The PDK used here is ASAP7 with modified .lib files: the timing, capacitance and power values were changed, while the .lef, .gds and wire RC files are unchanged. All results below are for the modified .lib, and differ from what the original PDK gives.

--- config.mk ---
export PLATFORM = asap7
export DESIGN_NAME = cam_pixel_capture_flat
export DESIGN_NICKNAME = d
export VERILOG_FILES = /design/src/rtl/cam_pixel_capture_if.sv /design/src/rtl/cam_pixel_capture.sv /design/src/flat_wrapper.sv
export SDC_FILE = /design/constraint.sdc
export NUM_CORES = 1
export LEC_CHECK = 0
export ABC_AREA = 0
export ABC_CLOCK_PERIOD_IN_PS = 720
export BUFFER_PORTS_ARGS = -buffer_cell BUFx2_ASAP7_75t_R
export CORE_ASPECT_RATIO = 1.75
export CORE_UTILIZATION = 50
export CORNER = WC
export DETAILED_ROUTE_END_ITERATION = 12
export PLACE_DENSITY = 0.77
export SYNTH_ARGS = -nofsm -noshare
export SYNTH_HDL_FRONTEND = slang
export SYNTH_SLANG_ARGS = --single-unit
export WC_NLDM_LIB_FILES = /design/modified/asap7sc7p5t_AO_RVT_SS_nldm_211120.lib /design/modified/asap7sc7p5t_INVBUF_RVT_SS_nldm_220122.lib /design/modified/asap7sc7p5t_OA_RVT_SS_nldm_211120.lib /design/modified/asap7sc7p5t_SIMPLE_RVT_SS_nldm_211120.lib /design/modified/asap7sc7p5t_SEQ_RVT_SS_nldm_220123.lib
--- constraint.sdc ---
# times in ps, capacitances in fF
create_clock -name pclk -period 720 [get_ports pclk]
set_input_delay 108 -clock pclk [delete_from_list [all_inputs] [get_ports pclk]]
set_output_delay 108 -clock pclk [all_outputs]
set_load 2 [all_outputs]
--- src/rtl/cam_pixel_capture_if.sv ---
// cam_pixel_capture_if
//   Bundles the camera pin group (vsync, href, in_dt) and the frame-buffer
//   write port (mem_addr, mem_data, mem_wr) used by cam_pixel_capture.
//   Parameters:
//     OUT_MODE  pixel format, sets the mem_data width DW (0:8, 1:12, 2:16).
//               It must match the OUT_MODE of the attached capture block.
//     ADDR_W    frame-buffer address width.
//   Modports:
//     master    camera / RAM side: drives the camera pins, sees the writes.
//     slave     capture block: reads the camera pins, drives the writes.
interface cam_pixel_capture_if #(
   parameter int OUT_MODE = 0,
   parameter int ADDR_W   = 15
);
   localparam int DW = (OUT_MODE == 0) ? 8 : (OUT_MODE == 1) ? 12 : 16;

   logic              vsync;
   logic              href;
   logic [7:0]        in_dt;
   logic [ADDR_W-1:0] mem_addr;
   logic [DW-1:0]     mem_data;
   logic              mem_wr;

   modport master (output vsync, href, in_dt, input mem_addr, mem_data, mem_wr);
   modport slave  (input vsync, href, in_dt, output mem_addr, mem_data, mem_wr);
endinterface

--- src/rtl/cam_pixel_capture.sv ---
// cam_pixel_capture
//   Captures an OV7670 RGB565 byte stream (two bytes per pixel) in the pclk
//   domain, converts each pixel to RGB332 / RGB444 / RGB565 and issues one
//   frame-buffer write per stored pixel. A frame is armed by capture_en at
//   the VSYNC falling edge and closed by the VSYNC rising edge.
//   Ports:
//     pclk        camera pixel clock, all logic on its rising edge
//     in_reset    synchronous active-high reset
//     capture_en  arm capture of the next frame (sampled at VSYNC fall only)
//     bus         camera pins in, registered write port out (addr/data/strobe)
//     frame_done  one-cycle pulse after a captured frame ends
//     busy        high while a frame is being captured
//     err_odd     sticky flag: a line ended on an odd byte count
module cam_pixel_capture #(
   parameter int OUT_MODE = 0,
   parameter int H_PIX    = 160,
   parameter int V_LINES  = 120,
   parameter int ADDR_W   = 15
) (
   input  logic                  pclk,
   input  logic                  in_reset,
   input  logic                  capture_en,
   cam_pixel_capture_if.slave    bus,
   output logic                  frame_done,
   output logic                  busy,
   output logic                  err_odd
);
   localparam int DW = (OUT_MODE == 0) ? 8 : (OUT_MODE == 1) ? 12 : 16;
   localparam int PW = $clog2(H_PIX + 1);
   localparam int LW = $clog2(V_LINES + 1);
   localparam logic [PW-1:0] H_MAX = PW'(H_PIX);
   localparam logic [LW-1:0] V_MAX = LW'(V_LINES);

   typedef enum logic [1:0] {IDLE, CAPTURE, DONE} state_t;

   state_t          state, state_nxt;
   logic            vsync_q, href_q;
   logic            phase;
   logic [7:0]      hi;
   logic [PW-1:0]   pix_cnt;
   logic [LW-1:0]   line_cnt;
   logic            vs_fall, vs_rise, in_win, start;
   logic [4:0]      r5, b5;
   logic [5:0]      g6;
   logic [7:0]      c332;
   logic [11:0]     c444;
   logic [15:0]     c565;
   logic [DW-1:0]   conv;

   assign vs_fall = vsync_q & ~bus.vsync;
   assign vs_rise = ~vsync_q & bus.vsync;
   assign in_win  = (pix_cnt < H_MAX) && (line_cnt < V_MAX);
   assign start   = (state == IDLE) && vs_fall && capture_en;

   // Low byte comes straight from the pin on the second byte edge.
   assign r5   = hi[7:3];
   assign g6   = {hi[2:0], bus.in_dt[7:5]};
   assign b5   = bus.in_dt[4:0];
   assign c332 = {r5[4:2], g6[5:3], b5[4:3]};
   assign c444 = {r5[4:1], g6[5:2], b5[4:1]};
   assign c565 = {r5, g6, b5};
   assign conv = (OUT_MODE == 0) ? DW'(c332) : (OUT_MODE == 1) ? DW'(c444) : DW'(c565);

   always_comb begin
      state_nxt  = state;
      frame_done = 1'b0;
      busy       = 1'b0;
      unique case (state)
         IDLE:    if (start) state_nxt = CAPTURE;
         CAPTURE: begin
            busy = 1'b1;
            if (vs_rise) state_nxt = DONE;
         end
         DONE: begin
            frame_done = 1'b1;
            state_nxt  = IDLE;
         end
         default: state_nxt = IDLE;
      endcase
   end

   always_ff @(posedge pclk) begin
      if (in_reset) begin
         state        <= IDLE;
         vsync_q      <= 1'b0;
         href_q       <= 1'b0;
         phase        <= 1'b0;
         hi           <= '0;
         pix_cnt      <= '0;
         line_cnt     <= '0;
         err_odd      <= 1'b0;
         bus.mem_addr <= '0;
         bus.mem_data <= '0;
         bus.mem_wr   <= 1'b0;
      end else begin
         state      <= state_nxt;
         vsync_q    <= bus.vsync;
         href_q     <= bus.href;
         bus.mem_wr <= 1'b0;
         // Address is shown pre-increment with its strobe and advances as
         // the strobe cycle closes.
         if (bus.mem_wr) bus.mem_addr <= bus.mem_addr + ADDR_W'(1);

         if (start) begin
            bus.mem_addr <= '0;
            pix_cnt      <= '0;
            line_cnt     <= '0;
            phase        <= 1'b0;
         end else if (state == CAPTURE) begin
            // Pixel assembly keeps running on the vsync rise edge; any half
            // pixel left over is discarded by the phase clear on next start.
            if (bus.href) begin
               if (!phase) begin
                  hi    <= bus.in_dt;
                  phase <= 1'b1;
               end else begin
                  phase <= 1'b0;
                  if (in_win) begin
                     bus.mem_wr   <= 1'b1;
                     bus.mem_data <= conv;
                  end
                  // Out-of-window pixels still count, saturating at H_PIX.
                  if (pix_cnt != H_MAX) pix_cnt <= pix_cnt + PW'(1);
               end
            end else if (href_q) begin
               // Line end; a dangling high byte is dropped and flagged.
               pix_cnt <= '0;
               if (line_cnt != V_MAX) line_cnt <= line_cnt + LW'(1);
               if (phase) begin
                  phase   <= 1'b0;
                  err_odd <= 1'b1;
               end
            end
         end
      end
   end
endmodule

--- src/flat_wrapper.sv ---
// flat-port wrapper written by rule: the top's interface ports become plain ports
module cam_pixel_capture_flat 
#(
   parameter int OUT_MODE = 0,
   parameter int H_PIX    = 160,
   parameter int V_LINES  = 120,
   parameter int ADDR_W   = 15
)
  (pclk, in_reset, capture_en, frame_done, busy, err_odd, bus_vsync, bus_href, bus_in_dt, bus_mem_addr, bus_mem_data, bus_mem_wr);
  cam_pixel_capture_if #(.OUT_MODE(OUT_MODE), .ADDR_W(ADDR_W)) bus_i ();
  input  logic pclk;
  input  logic in_reset;
  input  logic capture_en;
  output logic frame_done;
  output logic busy;
  output logic err_odd;
  input wire logic [$bits(bus_i.vsync)-1:0] bus_vsync;
  input wire logic [$bits(bus_i.href)-1:0] bus_href;
  input wire logic [$bits(bus_i.in_dt)-1:0] bus_in_dt;
  output wire logic [$bits(bus_i.mem_addr)-1:0] bus_mem_addr;
  output wire logic [$bits(bus_i.mem_data)-1:0] bus_mem_data;
  output wire logic [$bits(bus_i.mem_wr)-1:0] bus_mem_wr;
  assign bus_i.vsync = bus_vsync;
  assign bus_i.href = bus_href;
  assign bus_i.in_dt = bus_in_dt;
  assign bus_mem_addr = bus_i.mem_addr;
  assign bus_mem_data = bus_i.mem_data;
  assign bus_mem_wr = bus_i.mem_wr;
  cam_pixel_capture #(.OUT_MODE(OUT_MODE), .H_PIX(H_PIX), .V_LINES(V_LINES), .ADDR_W(ADDR_W)) u_core (.pclk(pclk), .in_reset(in_reset), .capture_en(capture_en), .bus(bus_i), .frame_done(frame_done), .busy(busy), .err_odd(err_odd));
endmodule
--- asap7_excerpts/config.mk ---
# Some lines of asap7/config.mk
# The design's config.mk overrides what is set with ?=.
export DONT_USE_CELLS          = *x1p*_ASAP7* *xp*_ASAP7*
export DONT_USE_CELLS          += SDF* ICG*
export IO_PLACER_H             ?= M4
export IO_PLACER_V             ?= M5
export PLACE_DENSITY ?= 0.60
export MIN_ROUTING_LAYER       ?= M2
export MIN_CLK_ROUTING_LAYER   ?= M4
export MAX_ROUTING_LAYER       ?= M7
--- asap7_excerpts/tech.lef ---
# Some lines of asap7/lef/asap7_tech_1x_201209.lef
LAYER M1
  TYPE ROUTING ;
  DIRECTION VERTICAL ;
  PITCH 0.036 ;
  WIDTH 0.018 ;
END M1
LAYER M2
  TYPE ROUTING ;
  DIRECTION HORIZONTAL ;
  WIDTH 0.018 ;
  PITCH 0.045 0.036 ;
END M2
LAYER M3
  TYPE ROUTING ;
  DIRECTION VERTICAL ;
  PITCH 0.036 ;
  WIDTH 0.018 ;
END M3
LAYER M4
  TYPE ROUTING ;
  DIRECTION HORIZONTAL ;
  PITCH 0.048 ;
  WIDTH 0.024 ;
END M4
LAYER M5
  TYPE ROUTING ;
  DIRECTION VERTICAL ;
  PITCH 0.048 ;
  WIDTH 0.024 ;
END M5
LAYER M6
  TYPE ROUTING ;
  DIRECTION HORIZONTAL ;
  PITCH 0.064 ;
  WIDTH 0.032 ;
END M6
LAYER M7
  TYPE ROUTING ;
  DIRECTION VERTICAL ;
  PITCH 0.064 ;
  WIDTH 0.032 ;
  TYPE ROUTING ;
  DIRECTION VERTICAL ;
END M7
# Some lines of asap7/lef/asap7sc7p5t_28_R_1x_220121a.lef
SITE asap7sc7p5t
  CLASS CORE ;
  SIZE 0.054 BY 0.270 ;
END asap7sc7p5t
--- asap7_excerpts/setRC.tcl ---
# Some lines of asap7/setRC.tcl
# kohm/um and fF/um, for estimates until the routed wires are extracted.
set_layer_rc -layer M2 -resistance 4.62311E-02 -capacitance 1.84542E-01
set_layer_rc -layer M3 -resistance 3.63251E-02 -capacitance 1.53955E-01
set_layer_rc -layer M4 -resistance 2.03083E-02 -capacitance 1.89434E-01
set_layer_rc -layer M5 -resistance 1.93005E-02 -capacitance 1.71593E-01
set_layer_rc -layer M6 -resistance 1.18619E-02 -capacitance 1.76146E-01
set_layer_rc -layer M7 -resistance 1.25311E-02 -capacitance 1.47030E-01
set_wire_rc -signal -resistance 3.23151E-02 -capacitance 1.73323E-01
set_wire_rc -clock -resistance 5.13971E-02 -capacitance 1.44549E-01
--- asap7_excerpts/modified/cells.lib ---
/* Modified .lib (not the original ASAP7 values) */
/* An excerpt, not the whole library; the values are the modified ones that the flow read. It holds,
   for a selection of cell families, the type with the most instances after synthesis (run 1). It
   also covers part of the worst setup path after synthesis (run 1). Delay tables are given for some
   arcs of that path, cut to the rows and columns near its slews and loads. Of an arc's conditions,
   only those that set its delay on the path are kept. Further tables are examples, with their first
   few index points only. Units and nominal conditions, the same in each file, are given once.
   Everything else is left out. */
/* /design/modified/asap7sc7p5t_AO_RVT_SS_nldm_211120.lib (modified) */
library (asap7sc7p5t_AO_RVT_SS_nldm_211120) {
  delay_model : table_lookup;
  capacitive_load_unit (1,ff);
  leakage_power_unit : "1pW";
  time_unit : "1ps";
  voltage_unit : "1V";
  nom_voltage : 0.63;
  lu_table_template (delay_template_7x7_x1) {
    variable_1 : input_net_transition;
    variable_2 : total_output_net_capacitance;
  }
  cell (AO21x1_ASAP7_75t_R) {
    area : 0.08748;
    leakage_power () {
      value : 957.342;
    }
    pin (Y) {
      direction : output;
      function : "(A1 * A2) + (B)";
      timing () {
        related_pin : "A1";
        timing_sense : positive_unate;
        timing_type : combinational;
        cell_rise (delay_template_7x7_x1) {
          index_1 ("5, 10");
          index_2 ("0.72, 1.44");
          values ( \
            "14.7182, 17.8502", \
            "15.4714, 18.6052" \
          );
        }
      }
    }
    pin (A1) {
      direction : input;
      capacitance : 0.483636;
      rise_capacitance : 0.483636;
      fall_capacitance : 0.476636;
    }
    pin (A2) {
      direction : input;
      capacitance : 0.496557;
      rise_capacitance : 0.496333;
      fall_capacitance : 0.496557;
    }
    pin (B) {
      direction : input;
      capacitance : 0.497393;
      rise_capacitance : 0.493821;
      fall_capacitance : 0.497393;
    }
  }
}
/* /design/modified/asap7sc7p5t_INVBUF_RVT_SS_nldm_220122.lib (modified) */
library (asap7sc7p5t_INVBUF_RVT_SS_nldm_211120) {
  lu_table_template (delay_template_7x7_x1) {
    variable_1 : input_net_transition;
    variable_2 : total_output_net_capacitance;
  }
  power_lut_template (power_template_7x7_x1) {
    variable_1 : input_transition_time;
    variable_2 : total_output_net_capacitance;
  }
  cell (BUFx2_ASAP7_75t_R) {
    area : 0.0729;
    leakage_power () {
      value : 1565.3;
    }
    pin (Y) {
      direction : output;
      function : "A";
      timing () {
        related_pin : "A";
        timing_sense : positive_unate;
        timing_type : combinational;
        cell_rise (delay_template_7x7_x1) {
          index_1 ("5, 10, 20");
          index_2 ("1.44, 2.88");
          values ( \
            "14.1561, 17.2288", \
            "15.2564, 18.3428", \
            "17.3403, 20.3988" \
          );
        }
      }
      internal_power () {
        related_pin : "A";
        rise_power (power_template_7x7_x1) {
          index_1 ("5, 10, 20");
          index_2 ("1.44, 2.88, 5.76");
          values ( \
            "0.22731, 0.237664, 0.245766", \
            "0.224168, 0.234175, 0.242363", \
            "0.217254, 0.225733, 0.234379" \
          );
        }
      }
    }
    pin (A) {
      direction : input;
      capacitance : 0.400135;
      rise_capacitance : 0.400135;
      fall_capacitance : 0.400036;
    }
  }
  cell (INVx1_ASAP7_75t_R) {
    area : 0.04374;
    leakage_power () {
      value : 636.442;
    }
    pin (Y) {
      direction : output;
      function : "!A";
      timing () {
        related_pin : "A";
        timing_sense : negative_unate;
        timing_type : combinational;
        cell_rise (delay_template_7x7_x1) {
          index_1 ("5, 10, 20");
          index_2 ("0.72, 1.44");
          values ( \
            "7.35266, 10.8212", \
            "8.66207, 12.1546", \
            "11.2554, 14.8213" \
          );
        }
      }
    }
    pin (A) {
      direction : input;
      capacitance : 0.630855;
      rise_capacitance : 0.630855;
      fall_capacitance : 0.630142;
    }
  }
}
/* /design/modified/asap7sc7p5t_OA_RVT_SS_nldm_211120.lib (modified) */
library (asap7sc7p5t_OA_RVT_SS_nldm_211120) {
  lu_table_template (delay_template_7x7_x1) {
    variable_1 : input_net_transition;
    variable_2 : total_output_net_capacitance;
  }
  cell (OA211x2_ASAP7_75t_R) {
    area : 0.11664;
    leakage_power () {
      value : 1257.04;
    }
    pin (Y) {
      direction : output;
      function : "(A1 * B * C) + (A2 * B * C)";
      timing () {
        related_pin : "A1";
        timing_sense : positive_unate;
        timing_type : combinational;
        cell_rise (delay_template_7x7_x1) {
          index_1 ("5, 10, 20");
          index_2 ("1.44, 2.88");
          values ( \
            "30.6455, 35.9303", \
            "31.7693, 37.0412", \
            "34.168, 39.4553" \
          );
        }
      }
    }
    pin (A1) {
      direction : input;
      capacitance : 0.398216;
      rise_capacitance : 0.396048;
      fall_capacitance : 0.398216;
    }
    pin (A2) {
      direction : input;
      capacitance : 0.423635;
      rise_capacitance : 0.423635;
      fall_capacitance : 0.423239;
    }
    pin (B) {
      direction : input;
      capacitance : 0.321149;
      rise_capacitance : 0.321149;
      fall_capacitance : 0.316743;
    }
    pin (C) {
      direction : input;
      capacitance : 0.330137;
      rise_capacitance : 0.330137;
      fall_capacitance : 0.324077;
    }
  }
}
/* /design/modified/asap7sc7p5t_SIMPLE_RVT_SS_nldm_211120.lib (modified) */
library (asap7sc7p5t_SIMPLE_RVT_SS_nldm_211120) {
  lu_table_template (delay_template_7x7_x1) {
    variable_1 : input_net_transition;
    variable_2 : total_output_net_capacitance;
  }
  power_lut_template (power_template_7x7_x1) {
    variable_1 : input_transition_time;
    variable_2 : total_output_net_capacitance;
  }
  cell (AND2x2_ASAP7_75t_R) {
    area : 0.08748;
    pin (Y) {
      direction : output;
      function : "(A * B)";
      timing () {
        related_pin : "B";
        timing_sense : positive_unate;
        timing_type : combinational;
        cell_rise (delay_template_7x7_x1) {
          index_1 ("5, 10");
          index_2 ("1.44, 2.88");
          values ( \
            "25.4774, 30.6501", \
            "26.9744, 32.1451" \
          );
        }
      }
    }
    pin (A) {
      direction : input;
      capacitance : 0.465396;
      rise_capacitance : 0.465396;
      fall_capacitance : 0.45464;
    }
    pin (B) {
      direction : input;
      capacitance : 0.510004;
      rise_capacitance : 0.509484;
      fall_capacitance : 0.510004;
    }
  }
  cell (AND3x1_ASAP7_75t_R) {
    area : 0.08748;
    leakage_power () {
      value : 1236.4;
    }
    pin (Y) {
      direction : output;
      function : "(A * B * C)";
    }
    pin (A) {
      direction : input;
      capacitance : 0.570615;
      rise_capacitance : 0.568928;
      fall_capacitance : 0.570615;
    }
    pin (B) {
      direction : input;
      capacitance : 0.531578;
      rise_capacitance : 0.531578;
      fall_capacitance : 0.522063;
    }
    pin (C) {
      direction : input;
      capacitance : 0.530757;
      rise_capacitance : 0.530757;
      fall_capacitance : 0.519403;
    }
  }
  cell (NAND2x1_ASAP7_75t_R) {
    area : 0.08748;
    leakage_power () {
      value : 775.124;
    }
    pin (Y) {
      direction : output;
      function : "(!A) + (!B)";
      timing () {
        related_pin : "A";
        timing_sense : negative_unate;
        timing_type : combinational;
        cell_rise (delay_template_7x7_x1) {
          index_1 ("5, 10");
          index_2 ("0.72, 1.44");
          values ( \
            "12.2279, 16.1052", \
            "13.5711, 17.4817" \
          );
        }
      }
      internal_power () {
        related_pin : "B";
        rise_power (power_template_7x7_x1) {
          index_1 ("5, 10");
          index_2 ("0.72, 1.44");
          values ( \
            "0.193543, 0.199596", \
            "0.185594, 0.193174" \
          );
        }
      }
    }
    pin (A) {
      direction : input;
      capacitance : 0.758417;
      rise_capacitance : 0.758417;
      fall_capacitance : 0.731784;
    }
    pin (B) {
      direction : input;
      capacitance : 0.758044;
      rise_capacitance : 0.757969;
      fall_capacitance : 0.758044;
    }
  }
  cell (NOR2x1_ASAP7_75t_R) {
    area : 0.08748;
    leakage_power () {
      value : 1366.06;
    }
    pin (Y) {
      direction : output;
      function : "(!A * !B)";
      timing () {
        related_pin : "A";
        timing_sense : negative_unate;
        timing_type : combinational;
        cell_rise (delay_template_7x7_x1) {
          index_1 ("5, 10");
          index_2 ("0.72, 1.44");
          values ( \
            "7.66959, 10.2271", \
            "8.56724, 11.1438" \
          );
        }
      }
    }
    pin (A) {
      direction : input;
      capacitance : 0.940205;
      rise_capacitance : 0.913092;
      fall_capacitance : 0.940205;
    }
    pin (B) {
      direction : input;
      capacitance : 0.955654;
      rise_capacitance : 0.955654;
      fall_capacitance : 0.953931;
    }
  }
  cell (OR2x2_ASAP7_75t_R) {
    area : 0.08748;
    pin (Y) {
      direction : output;
      function : "(A) + (B)";
      timing () {
        related_pin : "B";
        timing_sense : positive_unate;
        timing_type : combinational;
        cell_fall (delay_template_7x7_x1) {
          index_1 ("5, 10");
          index_2 ("1.44, 2.88");
          values ( \
            "31.602, 36.3387", \
            "32.7342, 37.4863" \
          );
        }
      }
    }
    pin (A) {
      direction : input;
      capacitance : 0.425731;
      rise_capacitance : 0.418179;
      fall_capacitance : 0.425731;
    }
    pin (B) {
      direction : input;
      capacitance : 0.438139;
      rise_capacitance : 0.438139;
      fall_capacitance : 0.437233;
    }
  }
  cell (OR3x1_ASAP7_75t_R) {
    area : 0.08748;
    leakage_power () {
      value : 829.201;
    }
    pin (Y) {
      direction : output;
      function : "(A) + (B) + (C)";
    }
    pin (A) {
      direction : input;
      capacitance : 0.494261;
      rise_capacitance : 0.494261;
      fall_capacitance : 0.493595;
    }
    pin (B) {
      direction : input;
      capacitance : 0.459813;
      rise_capacitance : 0.453878;
      fall_capacitance : 0.459813;
    }
    pin (C) {
      direction : input;
      capacitance : 0.460282;
      rise_capacitance : 0.452241;
      fall_capacitance : 0.460282;
    }
  }
  cell (OR4x1_ASAP7_75t_R) {
    area : 0.10206;
    pin (Y) {
      direction : output;
      function : "(A) + (B) + (C) + (D)";
      timing () {
        related_pin : "D";
        timing_sense : positive_unate;
        timing_type : combinational;
        cell_fall (delay_template_7x7_x1) {
          index_1 ("40, 80");
          index_2 ("0.72, 1.44, 2.88");
          values ( \
            "57.2315, 62.9876, 72.1669", \
            "62.2202, 68.0496, 77.2625" \
          );
        }
      }
    }
    pin (A) {
      direction : input;
      capacitance : 0.498589;
      rise_capacitance : 0.498589;
      fall_capacitance : 0.496053;
    }
    pin (B) {
      direction : input;
      capacitance : 0.458892;
      rise_capacitance : 0.453133;
      fall_capacitance : 0.458892;
    }
    pin (C) {
      direction : input;
      capacitance : 0.455268;
      rise_capacitance : 0.448152;
      fall_capacitance : 0.455268;
    }
    pin (D) {
      direction : input;
      capacitance : 0.472451;
      rise_capacitance : 0.463762;
      fall_capacitance : 0.472451;
    }
  }
  cell (OR5x1_ASAP7_75t_R) {
    area : 0.11664;
    pin (Y) {
      direction : output;
      function : "(A) + (B) + (C) + (D) + (E)";
      timing () {
        related_pin : "E";
        timing_sense : positive_unate;
        timing_type : combinational;
        cell_fall (delay_template_7x7_x1) {
          index_1 ("10, 20");
          index_2 ("2.88, 5.76");
          values ( \
            "81.9864, 98.4083", \
            "83.6935, 100.138" \
          );
        }
      }
    }
    pin (A) {
      direction : input;
      capacitance : 0.434752;
      rise_capacitance : 0.434752;
      fall_capacitance : 0.432878;
    }
    pin (B) {
      direction : input;
      capacitance : 0.391265;
      rise_capacitance : 0.385653;
      fall_capacitance : 0.391265;
    }
    pin (C) {
      direction : input;
      capacitance : 0.389875;
      rise_capacitance : 0.382568;
      fall_capacitance : 0.389875;
    }
    pin (D) {
      direction : input;
      capacitance : 0.391027;
      rise_capacitance : 0.382421;
      fall_capacitance : 0.391027;
    }
    pin (E) {
      direction : input;
      capacitance : 0.424503;
      rise_capacitance : 0.415007;
      fall_capacitance : 0.424503;
    }
  }
  cell (XOR2x2_ASAP7_75t_R) {
    area : 0.16038;
    leakage_power () {
      value : 2896.55;
    }
    pin (Y) {
      direction : output;
      function : "(A * !B) + (!A * B)";
      timing () {
        related_pin : "B";
        timing_sense : negative_unate;
        timing_type : combinational;
        when : "A";
        cell_rise (delay_template_7x7_x1) {
          index_1 ("20, 40, 80");
          index_2 ("1.44, 2.88, 5.76");
          values ( \
            "38.37, 42.6779, 50.0936", \
            "43.152, 47.4479, 54.8761", \
            "50.2834, 54.5685, 62.0095" \
          );
        }
      }
    }
    pin (A) {
      direction : input;
      capacitance : 0.686277;
      rise_capacitance : 0.634641;
      fall_capacitance : 0.686277;
    }
    pin (B) {
      direction : input;
      capacitance : 0.729936;
      rise_capacitance : 0.729936;
      fall_capacitance : 0.723453;
    }
  }
}
/* /design/modified/asap7sc7p5t_SEQ_RVT_SS_nldm_220123.lib (modified) */
library (asap7sc7p5t_SEQ_RVT_SS_nldm_220123) {
  lu_table_template (delay_template_7x7) {
    variable_1 : input_net_transition;
    variable_2 : total_output_net_capacitance;
  }
  power_lut_template (passive_power_template_7x1) {
    variable_1 : input_transition_time;
  }
  cell (DFFHQNx1_ASAP7_75t_R) {
    area : 0.2916;
    leakage_power () {
      value : 1668.57;
    }
    pin (QN) {
      direction : output;
      function : "IQN";
      timing () {
        related_pin : "CLK";
        timing_sense : non_unate;
        timing_type : rising_edge;
        cell_rise (delay_template_7x7) {
          index_1 ("5, 10");
          index_2 ("0.72, 1.44");
          values ( \
            "37.2025, 41.3287", \
            "38.1783, 42.3017" \
          );
        }
      }
    }
    pin (CLK) {
      direction : input;
      capacitance : 0.433239;
      rise_capacitance : 0.43317;
      fall_capacitance : 0.433239;
      internal_power () {
        when : "(!D * !QN)";
        fall_power (passive_power_template_7x1) {
          index_1 ("5, 10, 20");
          values ( \
            "0.52351, 0.521071, 0.516318" \
          );
        }
      }
    }
    pin (D) {
      direction : input;
      capacitance : 0.508984;
      rise_capacitance : 0.508984;
      fall_capacitance : 0.503097;
    }
    ff (IQN,IQNN) {
      clocked_on : "CLK";
      next_state : "!D";
    }
  }
}
# results with the modified .lib
### Use of the excerpt's cells after synthesis (run 1)

Cells by type
* DFFHQNx1: number 51, total area 14.872 sq um
* INVx1: number 40, total area 1.750 sq um
* BUFx2: number 33, total area 2.406 sq um
* NAND2x1: number 25, total area 2.187 sq um
* AND3x1: number 22, total area 1.925 sq um
* OA211x2: number 16, total area 1.866 sq um
* OR3x1: number 14, total area 1.225 sq um
* AND2x2: number 13, total area 1.137 sq um
* OR2x2: number 10, total area 0.875 sq um
* AO21x1: number 8, total area 0.700 sq um
* NOR2x1: number 6, total area 0.525 sq um
* OR5x1: number 4, total area 0.467 sq um
* OR4x1: number 4, total area 0.408 sq um
* XOR2x2: number 3, total area 0.481 sq um
* other types (12): number 29, total area 3.514 sq um
* total: number 278, total area 34.336 sq um

### Cell delays on the worst setup path before layout (run 1)

No wires, ideal clock.

* path kind: input to register
* input arrival: 108.0 ps

Arc by arc
* OR2x2: timing arc B to Y, edges fall to fall, input transition 0.0 ps, load capacitance 0.88 fF, cell delay 28.6 ps
* OR5x1: timing arc E to Y, edges fall to fall, input transition 13.5 ps, load capacitance 3.11 fF, cell delay 83.9 ps
* OR4x1: timing arc D to Y, edges fall to fall, input transition 46.5 ps, load capacitance 1.25 fF, cell delay 62.2 ps
* XOR2x2: timing arc B to Y, edges fall to rise, input transition 25.6 ps, load capacitance 0.51 fF, cell delay 36.9 ps
* AND2x2: timing arc B to Y, edges rise to rise, input transition 9.9 ps, load capacitance 0.51 fF, cell delay 23.6 ps

* arrival time: 343.3 ps
* required time: 705.0 ps
* slack: 361.7 ps

# results with the modified .lib
==> results of run 1 <==
==> routing by layer <==
layer	wire length [um]	global-route usage (%)	share of wire (%)	up-vias
M6	0	0	0	0
M7	0	0	0	-
M1	-	-	-	930
M4	44	3.16	8.5	22
M2	183	11.2	35	1156
M5	19	2.57	3.7	0
M3	272	13.6	52	74
==> per-stage QoR <==
stage                     util, %  instances  setup slack [ps]
after global placement       55.2        363               324
after detailed placement     55.2        363               321
after global routing         56.3        370               333
after CTS                    56.3        370               344
final                        56.3        370               342
after floorplan                 -        278               362
==> flip-flops by register name, indices dropped and copies added, names as in the netlist <==
register / count
u_core.bus.mem_data: 8
u_core.line_cnt: 7
u_core.pix_cnt: 8
u_core.state: 2
u_core.hi: 6
u_core.phase: 1
u_core.href_q: 1
u_core.bus.mem_wr: 1
u_core.err_odd: 1
u_core.bus.mem_addr: 15
u_core.vsync_q: 1
==> where the power goes <==
part	leakage [uW]	internal, uW	switching, uW
clock network	0.00983	21.5	18.7
logic	0.265	2.39	2.29
registers	0.0682	77.3	0.375
total	0.343	101	21.3
==> cell usage in the layout, fill, tap and decap left out, types with 5 or more instances in the layout <==
cell	count
AO21x1	8
DFFHQNx1	51
OR2x2	10
OR3x1	14
INVx1	40
NAND2x1	25
BUFx2	39
NOR2x1	6
AO32x1	7
AND2x2	13
AND4x1	5
OA211x2	16
AND3x1	22
BUFx4	5
==> area by class of cell <==
cell class                 instances  area share (%)
sequential                        51            39.4
tap                               80            6.18
clock inverter                     1           0.155
multi-input combinational        153            40.3
clock buffer                       6            1.74
timing repair buffer              39            7.53
inverter                          40            4.64
==> worst max-delay path, delay by kind of cell, from the launching register on <==
kind | cells | cell delay, ps
simple gates | 5 | 323
flops | 1 | 50
==> cells by family after synthesis <==
group	count (synthesis)	share of synthesized area, %
simple gates	107	28.4
flops	51	43.3
compound gates	41	13.6
xor+xnor	5	2.34
buf+inv	74	12.4
==> worst max path at each step <==
stage / depth (start not counted) / to / slack [ps] / start
after floorplan: 5 / u_core.line_cnt[5]$_SDFFE_PP0P_ / 362 / bus_href
after global routing: 5 / u_core.bus.mem_addr[14]$_SDFFE_PP0P_ / 333 / u_core.bus.mem_addr[2]$_SDFFE_PP0P_
final: 5 / u_core.bus.mem_addr[14]$_SDFFE_PP0P_ / 342 / u_core.bus.mem_addr[2]$_SDFFE_PP0P_
after CTS: 5 / u_core.bus.mem_addr[14]$_SDFFE_PP0P_ / 344 / u_core.bus.mem_addr[2]$_SDFFE_PP0P_
after global placement: 6 / u_core.line_cnt[5]$_SDFFE_PP0P_ / 324 / bus_href
after detailed placement: 6 / u_core.line_cnt[5]$_SDFFE_PP0P_ / 321 / bus_href
==> impl_results.rst, run 1 <==
.. list-table::
   :header-rows: 1

   * - Metric
     - Value
   * - Top flip-flop cell by instance count after synthesis
     - DFFHQNx1
   * - Wire per inst
     - 1.40 um
   * - Maximum fanout along the worst path
     - 8
   * - Horizontal extent of the die
     - 8.26 um
   * - Slack of the worst reg-to-reg path
     - 342 ps
   * - Count of port buffers added during placement
     - 39
   * - Status
     - finished clean
   * - Wire length of the first global-routing pass
     - 873 um
   * - Kind of launch point of the worst setup path
     - register
   * - Maximum number of pins on one net before global-route repair
     - 39
   * - Endpoints failing hold
     - 0
   * - Core region area
     - 67.1 sq um
   * - Clock slew at reported path FFs
     - 23 ps
   * - Root Buffer Master
     - BUFx4
   * - Vertical die dimension
     - 13.0 um
   * - Post-route setup TNS
     - 0 ps
   * - Setup repair after global routing missed its margin
     - no
   * - Worst flop-to-flop path endpoint
     - u_core.bus.mem_addr[14]$_SDFFE_PP0P_
   * - Multi-input logic area
     - 15.2 sq um
   * - CTS Buffer Depth
     - 2
   * - Yosys top cell by area
     - DFFHQNx1
   * - Total count of max-transition violations in the final report
     - 0
   * - Skew final
     - 3.09 ps
   * - Worst path max stage delay
     - 102 ps
   * - # hold bufs at CTS
     - 0
   * - Number of nets in the finished design
     - 303
   * - Worst r2r src
     - u_core.bus.mem_addr[2]$_SDFFE_PP0P_
   * - Total wire length after detailed routing
     - 519 um
   * - Post-DP Area
     - 37.0 sq um
   * - Sequential cell area
     - 14.9 sq um
   * - Critical path's slowest cell
     - OR5x1
   * - Design area
     - 37.7 sq um
   * - Commonest cells post-synth
     - 51 x DFFHQNx1, 40 x INVx1, 33 x BUFx2
   * - Synthesized netlist net count
     - 291
   * - Data required time of the worst path
     - 763 ps
   * - Number of nets with antenna violations after detailed routing
     - 0
   * - Worst min-delay path class
     - reg2reg
   * - Leak pwr
     - 0.343 uW
   * - Via count
     - 2182
   * - Number of primary I/O pins
     - 40
   * - Depth of the CTS H-tree
     - 2
   * - Area contributors post-synth
     - DFFHQNx1 43%, BUFx2 7.0%, NAND2x1 6.4%
   * - Register area share after synthesis
     - 43.3%
   * - Number of cells traversed by the worst register-to-register path
     - 5
   * - DRC violation total after the first TritonRoute iteration
     - 46
   * - Setup crit end kind
     - register
   * - Proportion of register bits with asynchronous set or reset after synthesis
     - 0%
   * - Area share of the leading cell type in the synthesized netlist
     - 43.3%
   * - Tmin final
     - 378 ps
   * - Arrival time reported for the critical path endpoint
     - 420 ps
   * - Setup-violating endpoint count in the final report
     - 0
   * - Cell area after synthesis
     - 34.3 sq um
   * - End point of the worst hold path
     - u_core.err_odd$_SDFFE_PP0P_
   * - Cell Rows
     - 40
   * - Count of filler cells inserted in the layout
     - 380
   * - Mean post-synth cell area
     - 0.124 sq um
   * - Number of sinks driven by the clock tree
     - 51
   * - Chain of cells forming the critical path
     - OR5x1 -> OR5x1 -> OR3x1 -> OR3x1 -> AND3x2
   * - Overflow after GRT
     - 0
   * - Flops & latches, synth
     - 51
   * - Starting density of the core
     - 51.2%
   * - Peak ir drop on the vdd network
     - 1060 uV
   * - First-pass iteration count of the detailed router
     - 3
   * - Area overhead of the layout relative to synthesis
     - 9.89%
   * - Post-layout total power
     - 123 uW
   * - Vias per Instance
     - 5.90
   * - Synthesis warning total
     - 1
   * - Final Cycle Share
     - 52.5%
   * - Count of max-cap constraint violations
     - 0
   * - Post-CTS setup-driven buffer insertion count
     - 0
   * - Global routing usage summed across all routing layers
     - 6.26%
   * - FMAX
     - 2650 MHz
   * - Hold path depth
     - 2
   * - Floorplan die area
     - 107 sq um
   * - Detailed-route DRC error count
     - 0
   * - Clock tree from TritonCTS
     - built
   * - Path type of the worst setup path
     - reg2reg
   * - Post-DP HPWL
     - 385 um
   * - GP Congestion
     - 0.514
   * - Headroom to the max-slew limit
     - 36.1%
   * - Fraction of layout cells with a size suffix above 1
     - 32.4%
   * - Worst Hold Launch
     - u_core.err_odd$_SDFFE_PP0P_
   * - Clock insertion delay at the later pin of the skew report
     - 46 ps
   * - Syn Inst Count
     - 278
   * - Ant. Diodes
     - 0
   * - Post-route worst hold slack
     - 57.6 ps
   * - Most used standard cell by instance count after synthesis
     - DFFHQNx1
   * - Cts repair resizes
     - 0
   * - Total CTS buffers
     - 5
   * - Number of global-route vias before repair
     - 2162
   * - Count of different cell masters after synthesis
     - 26
   * - Power density over cell area
     - 3260 nW/um^2
   * - Tightest Pin Transition
     - 204 ps
(Power assumes the default switching activity.)
==> run 2, diff against run 1 <==
--- a/config.mk
+++ b/config.mk
@@ -6,7 +6,7 @@
 export NUM_CORES = 1
 export LEC_CHECK = 0
 export ABC_AREA = 0
-export ABC_CLOCK_PERIOD_IN_PS = 720
+export ABC_CLOCK_PERIOD_IN_PS = 380
 export BUFFER_PORTS_ARGS = -buffer_cell BUFx2_ASAP7_75t_R
 export CORE_ASPECT_RATIO = 1.75
 export CORE_UTILIZATION = 50
==> constraint.sdc (replaced) <==
# times in ps, capacitances in fF
create_clock -name pclk -period 380 [get_ports pclk]
set_input_delay 57 -clock pclk [delete_from_list [all_inputs] [get_ports pclk]]
set_output_delay 57 -clock pclk [all_outputs]
set_load 2 [all_outputs]
# results with the modified .lib
==> run 2 against run 1 <==
Count of clock-buffer cells in the layout grew 1. Clock skew grew 0.13 ps. Utilization grew 1.3 points. Non-clock buffer count grew 4. Combinational power grew 96%. Global-route usage is essentially flat. Routed wire length shrank 0.19%. Register-to-register slack lost 300 ps. Critical path depth grew 1.
==> impl_results.rst, run 2 (same netlist as run 1, synthesis figures left out) <==
.. list-table::
   :header-rows: 1

   * - Metric
     - Value
   * - Share of power burned in registers
     - 54.7% (-8.6 points)
   * - Post-route setup TNS
     - 0 ps (unchanged)
   * - Detail Route M4 WL
     - 44 um (unchanged)
   * - Post-CTS setup-driven buffer insertion count
     - 0 (unchanged)
   * - Most frequent standard cell in the layout excluding fill and tap cells
     - DFFHQNx1
   * - Area overhead of the layout relative to synthesis
     - 12.4%
   * - Total count of max-transition violations in the final report
     - 0 (unchanged)
   * - Final core utilization
     - 57.5% (+1.3 points)
   * - Post-placement cell count
     - 367 (+1.1%)
   * - Number of cells traversed by the worst register-to-register path
     - 6 (+1)
   * - Leak pwr
     - 0.360 uW (+4.8%)
   * - Starting density of the core
     - 51.2% (unchanged)
   * - Count of non-filler cells in the finished layout
     - 375 (+1.4%)
   * - # hold bufs at CTS
     - 0 (unchanged)
   * - Setup-violating endpoint count in the final report
     - 0 (unchanged)
   * - Via count
     - 2206 (+1.1%)
   * - Post-DP HPWL
     - 395 um (+2.6%)
   * - Setup crit end kind
     - register
   * - Number of nets in the finished design
     - 307 (+1.3%)
   * - Horizontal extent of the die
     - 8.26 um (unchanged)
   * - CTS Buffer Depth
     - 2 (unchanged)
   * - Cell Rows
     - 40 (unchanged)
   * - FMAX
     - 2950 MHz (+11%)
   * - Peak ir drop on the vdd network
     - 4320 uV (+310%)
   * - Flip-flop count of the largest register after layout
     - 15 (unchanged)
   * - Largest registers
     - u_core.bus.mem_addr x15, u_core.bus.mem_data x8, u_core.pix_cnt x8
   * - Number of primary I/O pins
     - 40 (unchanged)
   * - Vias per Instance
     - 5.88 (-0.25%)
   * - Tightest Pin Transition
     - 120 ps (-84.7 ps)
   * - Clock share of power
     - 41.7% (+9.0 points)
   * - Uppermost layer routed
     - M5
   * - Count of port buffers added during placement
     - 39 (unchanged)
   * - Hold path depth
     - 2 (unchanged)
   * - Maximum fanout along the worst path
     - 8 (unchanged)
   * - GP Congestion
     - 0.517 (+0.49%)
   * - Wire length the detailed router placed on M2
     - 182 um (-0.55%)
   * - Commonest cells after routing, fill and taps aside
     - 51 x DFFHQNx1, 40 x INVx1, 39 x BUFx2
   * - Net Sw Frac
     - 15.7% (-1.7 points)
   * - Sw power
     - 42.3 uW (+98%)
   * - Data required time of the worst path
     - 423 ps (-339 ps)
   * - Total wire length after detailed routing
     - 518 um (-0.19%)
   * - Path type of the worst setup path
     - reg2reg
   * - Sequential cell area
     - 14.9 sq um (unchanged)
   * - Root Buffer Master
     - BUFx4
   * - Endpoints failing hold
     - 0 (unchanged)
   * - Core region area
     - 67.1 sq um (unchanged)
   * - Maximum number of pins on one net before global-route repair
     - 23 (-41%)
   * - Worst Setup Slack post-DPL
     - 43.5 ps (-277 ps)
   * - Worst min-delay path class
     - in2reg
   * - Tmin final
     - 339 ps (-38.4 ps)
   * - First-pass iteration count of the detailed router
     - 4 (+1)
   * - Wire per inst
     - 1.38 um (-1.5%)
   * - Count of max-cap constraint violations
     - 0 (unchanged)
   * - Power density over cell area
     - 6980 nW/um^2 (+110%)
   * - DRC violation total after the first TritonRoute iteration
     - 26 (-43%)
   * - Status
     - finished clean
   * - Clock slew at reported path FFs
     - 24 ps (about the same)
   * - Register with the highest flop count
     - u_core.bus.mem_addr
   * - Number of global-route vias before repair
     - 2182 (+0.93%)
   * - Floorplan die area
     - 107 sq um (unchanged)
   * - Vertical die dimension
     - 13.0 um (unchanged)
   * - Fraction of layout cells with a size suffix above 1
     - 33.6% (+1.1 points)
   * - Final Cycle Share
     - 89.3% (+37 points)
   * - Global routing usage summed across all routing layers
     - 6.28% (+0.023 points)
   * - Headroom to the max-slew limit
     - 62.6% (+26 points)
   * - Total length of routed M3 wires
     - 269 um (-1.1%)
   * - Cts repair resizes
     - 0 (unchanged)
   * - Internal power consumption
     - 226 uW (+120%)
   * - Clock tree from TritonCTS
     - built
   * - Skew final
     - 3.21 ps (+0.126 ps)
   * - Slack of the worst reg-to-reg path
     - 41 ps (-302 ps)
   * - Kind of launch point of the worst setup path
     - register
   * - Setup repair after global routing missed its margin
     - no
   * - Number of sinks driven by the clock tree
     - 51 (unchanged)
   * - Multi-input logic area
     - 15.2 sq um (unchanged)
   * - Number of nets with antenna violations after detailed routing
     - 0 (unchanged)
   * - Clock insertion delay at the later pin of the skew report
     - 47 ps (about the same)
   * - Detailed-route DRC error count
     - 0 (unchanged)
   * - Post-layout worst setup margin
     - 40.7 ps (-302 ps)
   * - Overflow after GRT
     - 0 (unchanged)
   * - Ant. Diodes
     - 0 (unchanged)
   * - Post-DP Area
     - 37.4 sq um (+1.1%)
   * - Depth of the CTS H-tree
     - 2 (unchanged)
   * - Count of filler cells inserted in the layout
     - 392 (+3.2%)
   * - Combinational Power Share
     - 3.6% (-0.4 points)
   * - Design area
     - 38.6 sq um (+2.2%)
   * - Arrival time reported for the critical path endpoint
     - 383 ps (-38 ps)
   * - Total CTS buffers
     - 5 (unchanged)
   * - Wire length of the first global-routing pass
     - 876 um (+0.34%)
[run 2: changes by cell type in the layout (fill, tap and decap cells not counted), sizes merged]
cell,previous run,this run
BUF,45,50
[run 2: path summary, 6_finish.rpt]
check / startpoint / to
setup / recovery: u_core.bus.mem_addr[2]$_SDFFE_PP0P_ / u_core.bus.mem_addr[14]$_SDFFE_PP0P_
setup reg to reg: u_core.bus.mem_addr[2]$_SDFFE_PP0P_ / u_core.bus.mem_addr[14]$_SDFFE_PP0P_
hold / removal: in_reset / u_core.err_odd$_SDFFE_PP0P_
hold reg to reg: u_core.err_odd$_SDFFE_PP0P_ / u_core.err_odd$_SDFFE_PP0P_
[run 2: power by group through the flow]
stage	Sequential, uW	Combinational, uW	Clock (uW)
5_1_grt	147	10.1	117
3_5_place_dp	152	9.73	0
6_report	147	9.71	112
3_3_place_gp	152	9.69	0
2_1_floorplan	152	7.55	0
4_1_cts	147	9.73	113
[run 2: routing by layer]
metal	track usage, %	vias to the layer above
M1	-	939
M2	10.9	1155
M3	13.7	87
M4	3.32	25
M5	2.65	0
M6	0	0
M7	0	-
[run 2: critical path: stages (launching register included)]
cell	delay, ps
DFFHQNx1	50
OR5x1	72
OR5x1	67
BUFx3	22
OR3x1	54
OR3x1	44
AND3x2	25
[run 2: area by class of cell]
| cell class | instances | area share, % |
|---|---|---|
| multi-input combinational | 153 | 39.5 |
| sequential | 51 | 38.5 |
| timing repair buffer | 43 | 8.43 |
| tap | 80 | 6.05 |
| inverter | 40 | 4.54 |
| clock buffer | 7 | 2.83 |
| clock inverter | 1 | 0.151 |
[run 2: metrics by stage]
step           hold WS [ps]  power, uW
2_1_floorplan          53.8        159
3_5_place_dp           57.5        162
6_report               21.5        269
4_1_cts                21.0        270
5_1_grt                19.2        274
3_3_place_gp           56.8        162
==> run 3, diff against run 2 <==
--- a/config.mk
+++ b/config.mk
@@ -12,6 +12,7 @@
 export CORE_UTILIZATION = 50
 export CORNER = WC
 export DETAILED_ROUTE_END_ITERATION = 12
+export GPL_ROUTABILITY_DRIVEN = 0
 export PLACE_DENSITY = 0.77
 export SYNTH_ARGS = -nofsm -noshare
 export SYNTH_HDL_FRONTEND = slang
==> constraint.sdc (replaced) <==
# times in ps, capacitances in fF
create_clock -name pclk -period 380 [get_ports pclk]
set_input_delay 114 -clock pclk [delete_from_list [all_inputs] [get_ports pclk]]
set_output_delay 114 -clock pclk [all_outputs]
set_load 2 [all_outputs]
# results with the modified .lib
==> run 3 against run 2 <==
Via count up 1.5%. Count of clock-buffer cells in the layout down 1. Register-to-register slack worse by 19 ps. Power down 15%. Highest routed layer unchanged. Maximum frequency down 5.3%. Design area down 0.42%. Hold slack better by 37 ps. Combinational power up 8%. Die area unchanged.
==> impl_results.rst, run 3 (same netlist as run 1, synthesis figures left out) <==
.. list-table::
   :header-rows: 1

   * - Metric
     - Value
   * - Status
     - finished clean
   * - Net Sw Frac
     - 17.0% (+1.3 points)
   * - Setup-violating endpoint count in the final report
     - 0 (unchanged)
   * - Count of non-filler cells in the finished layout
     - 378 (+0.80%)
   * - Global Route M4 Usage
     - 3.12% (-0.20 points)
   * - Headroom to the max-slew limit
     - 63.8% (+1.2 points)
   * - Global routing usage summed across all routing layers
     - 6.36% (+0.080 points)
   * - Final core utilization
     - 57.3% (-0.24 points)
   * - Overflow after GRT
     - 0 (unchanged)
   * - Combinational Power Share
     - 4.6% (+1.0 points)
   * - Power density over cell area
     - 5960 nW/um^2 (-15%)
   * - Endpoints failing hold
     - 0 (unchanged)
   * - Count of filler cells inserted in the layout
     - 380 (-3.1%)
   * - Total CTS buffers
     - 5 (unchanged)
   * - Clock slew at reported path FFs
     - 22 ps (-2 ps)
   * - Critical path buffers and inverters
     - 0 (-1)
   * - Design area
     - 38.4 sq um (-0.42%)
   * - Tightest Pin Transition
     - 116 ps (-3.87 ps)
   * - Kind of launch point of the worst setup path
     - register
   * - Global-route layer with the greatest usage
     - M3
   * - Most frequent standard cell in the layout excluding fill and tap cells
     - DFFHQNx1
   * - Post-DP HPWL
     - 405 um (+2.7%)
   * - Ant. Diodes
     - 0 (unchanged)
   * - Hold path depth
     - 2 (unchanged)
   * - Chain of cells forming the critical path
     - OR5x1 -> OR5x1 -> OR3x1 -> OR3x1 -> AND3x2
   * - Horizontal extent of the die
     - 8.26 um (unchanged)
   * - Logic depth of the worst setup path including buffers
     - 5 (-1)
   * - Area overhead of the layout relative to synthesis
     - 11.9%
   * - M3 track demand over resource
     - 13.8% (+0.059 points)
   * - Flip-flop count of the largest register after layout
     - 15 (unchanged)
   * - Arrival time reported for the critical path endpoint
     - 400 ps (+18 ps)
   * - CTS Buffer Depth
     - 2 (unchanged)
   * - Core region area
     - 67.1 sq um (unchanged)
   * - Fraction of layout cells with a size suffix above 1
     - 34.2% (+0.67 points)
   * - Tmin final
     - 358 ps (+18.8 ps)
   * - Number of nets with antenna violations after detailed routing
     - 0 (unchanged)
   * - Number of global-route vias before repair
     - 2222 (+1.8%)
   * - Setup crit end kind
     - register
   * - Number of nets in the finished design
     - 312 (+1.6%)
   * - Count of port buffers added during placement
     - 39 (unchanged)
   * - First-pass iteration count of the detailed router
     - 3 (-1)
   * - Dominant delay contributor by cell family on the critical path
     - simple AND/OR/NAND/NOR gates
   * - Maximum fanout along the worst path
     - 5 (-3)
   * - Commonest cells after routing, fill and taps aside
     - 51 x DFFHQNx1, 40 x INVx1, 39 x BUFx2
   * - Path type of the worst setup path
     - reg2reg
   * - Worst path max stage delay
     - 91 ps (+19 ps)
   * - Vias per Instance
     - 5.93 (+0.74%)
   * - Number of sinks driven by the clock tree
     - 51 (unchanged)
   * - Skew final
     - 3.49 ps (+0.274 ps)
   * - Largest registers
     - u_core.bus.mem_addr x15, u_core.bus.mem_data x8, u_core.pix_cnt x8
   * - Total wire length after detailed routing
     - 531 um (+2.5%)
   * - Vertical die dimension
     - 13.0 um (unchanged)
   * - Clock insertion delay at the later pin of the skew report
     - 46 ps (about the same)
   * - Clock tree from TritonCTS
     - built
   * - Wire length of the first global-routing pass
     - 894 um (+2.1%)
   * - Routing usage on M2
     - 11.4% (+0.45 points)
   * - Share of power burned in registers
     - 64.4% (+9.7 points)
   * - Post-layout total power
     - 229 uW (-15%)
   * - # hold bufs at CTS
     - 0 (unchanged)
   * - Root Buffer Master
     - BUFx4
   * - Cts repair resizes
     - 0 (unchanged)
   * - Worst min-delay path class
     - reg2reg
   * - Via count
     - 2240 (+1.5%)
   * - Peak ir drop on the vdd network
     - 2000 uV (-54%)
   * - Clock share of power
     - 31.1% (-11 points)
   * - Post-CTS setup-driven buffer insertion count
     - 0 (unchanged)
   * - Wire per inst
     - 1.40 um (+1.7%)
   * - Internal power consumption
     - 190 uW (-16%)
   * - Detailed-route DRC error count
     - 0 (unchanged)
   * - Setup repair after global routing missed its margin
     - no
   * - Sequential cell area
     - 14.9 sq um (unchanged)
   * - FMAX
     - 2790 MHz (-5.3%)
   * - Total count of max-transition violations in the final report
     - 0 (unchanged)
   * - DRC violation total after the first TritonRoute iteration
     - 33 (+27%)
   * - Post-placement cell count
     - 372 (+1.4%)
   * - Number of cells traversed by the worst register-to-register path
     - 5 (-1)
   * - Critical path's slowest cell
     - OR5x1
   * - Register with the highest flop count
     - u_core.bus.mem_addr
   * - Depth of the CTS H-tree
     - 2 (unchanged)
   * - Starting density of the core
     - 51.2% (unchanged)
   * - Post-DP Area
     - 37.8 sq um (+1.0%)
   * - Number of primary I/O pins
     - 40 (unchanged)
   * - Post-route setup TNS
     - 0 ps (unchanged)
   * - Cell Rows
     - 40 (unchanged)
   * - Multi-input logic area
     - 15.2 sq um (unchanged)
   * - Count of max-cap constraint violations
     - 0 (unchanged)
   * - Leak pwr
     - 0.357 uW (-0.79%)
   * - Data required time of the worst path
     - 422 ps (about the same)
   * - Sw power
     - 38.8 uW (-8.2%)
   * - Maximum number of pins on one net before global-route repair
     - 20 (-13%)
   * - Floorplan die area
     - 107 sq um (unchanged)
   * - Final Cycle Share
     - 94.2% (+5.0 points)
==> run 3: layout make-up <==
type | instances | area share [%]
Sequential cell | 51 | 38.7
Tap cell | 80 | 6.07
Timing Repair Buffer | 48 | 9.45
Inverter | 40 | 4.55
Clock buffer | 6 | 1.59
Multi-Input combinational cell | 153 | 39.6
==> run 3: worst reg2reg max path: cells and delay by family, from the launching register on <==
family,cells,stage delay (ps)
AND/OR/NAND/NOR,5,308
flip-flops,1,48
==> run 3: path summary, 6_finish.rpt <==
path	from	endpoint	slack (ps)
worst max-delay path	u_core.bus.mem_addr[3]$_SDFFE_PP0P_	u_core.bus.mem_addr[14]$_SDFFE_PP0P_	22
worst min-delay path	u_core.err_odd$_SDFFE_PP0P_	u_core.err_odd$_SDFFE_PP0P_	58
worst max register to register	u_core.bus.mem_addr[3]$_SDFFE_PP0P_	u_core.bus.mem_addr[14]$_SDFFE_PP0P_	22
worst min register to register	u_core.err_odd$_SDFFE_PP0P_	u_core.err_odd$_SDFFE_PP0P_	58
==> run 3: routing by layer <==
layer  wire, um  up-vias
M4           44       26
M7            0        -
M5           20        0
M6            0        0
M3          273       76
M1            -      947
M2          192     1191
==> run 3: through the flow <==
stage / hold WS, ps / setup WS (ps)
CTS: 58.5 / 20.6
detailed placement: 57.6 / 13.8
global route: 59.3 / 14.9
floorplan: 55.2 / 15.7
global placement: 56.8 / 14.6
finish: 58.4 / 21.9
==> run 3: power by group through the flow <==
stage / sequential (uW) / combinational (uW) / clock, uW
floorplan: 152 / 7.55 / 0
global placement: 152 / 10.4 / 0
detailed placement: 152 / 10.4 / 0
CTS: 147 / 10.5 / 72.6
global route: 147 / 11.0 / 75.2
finish: 147 / 10.5 / 71.1
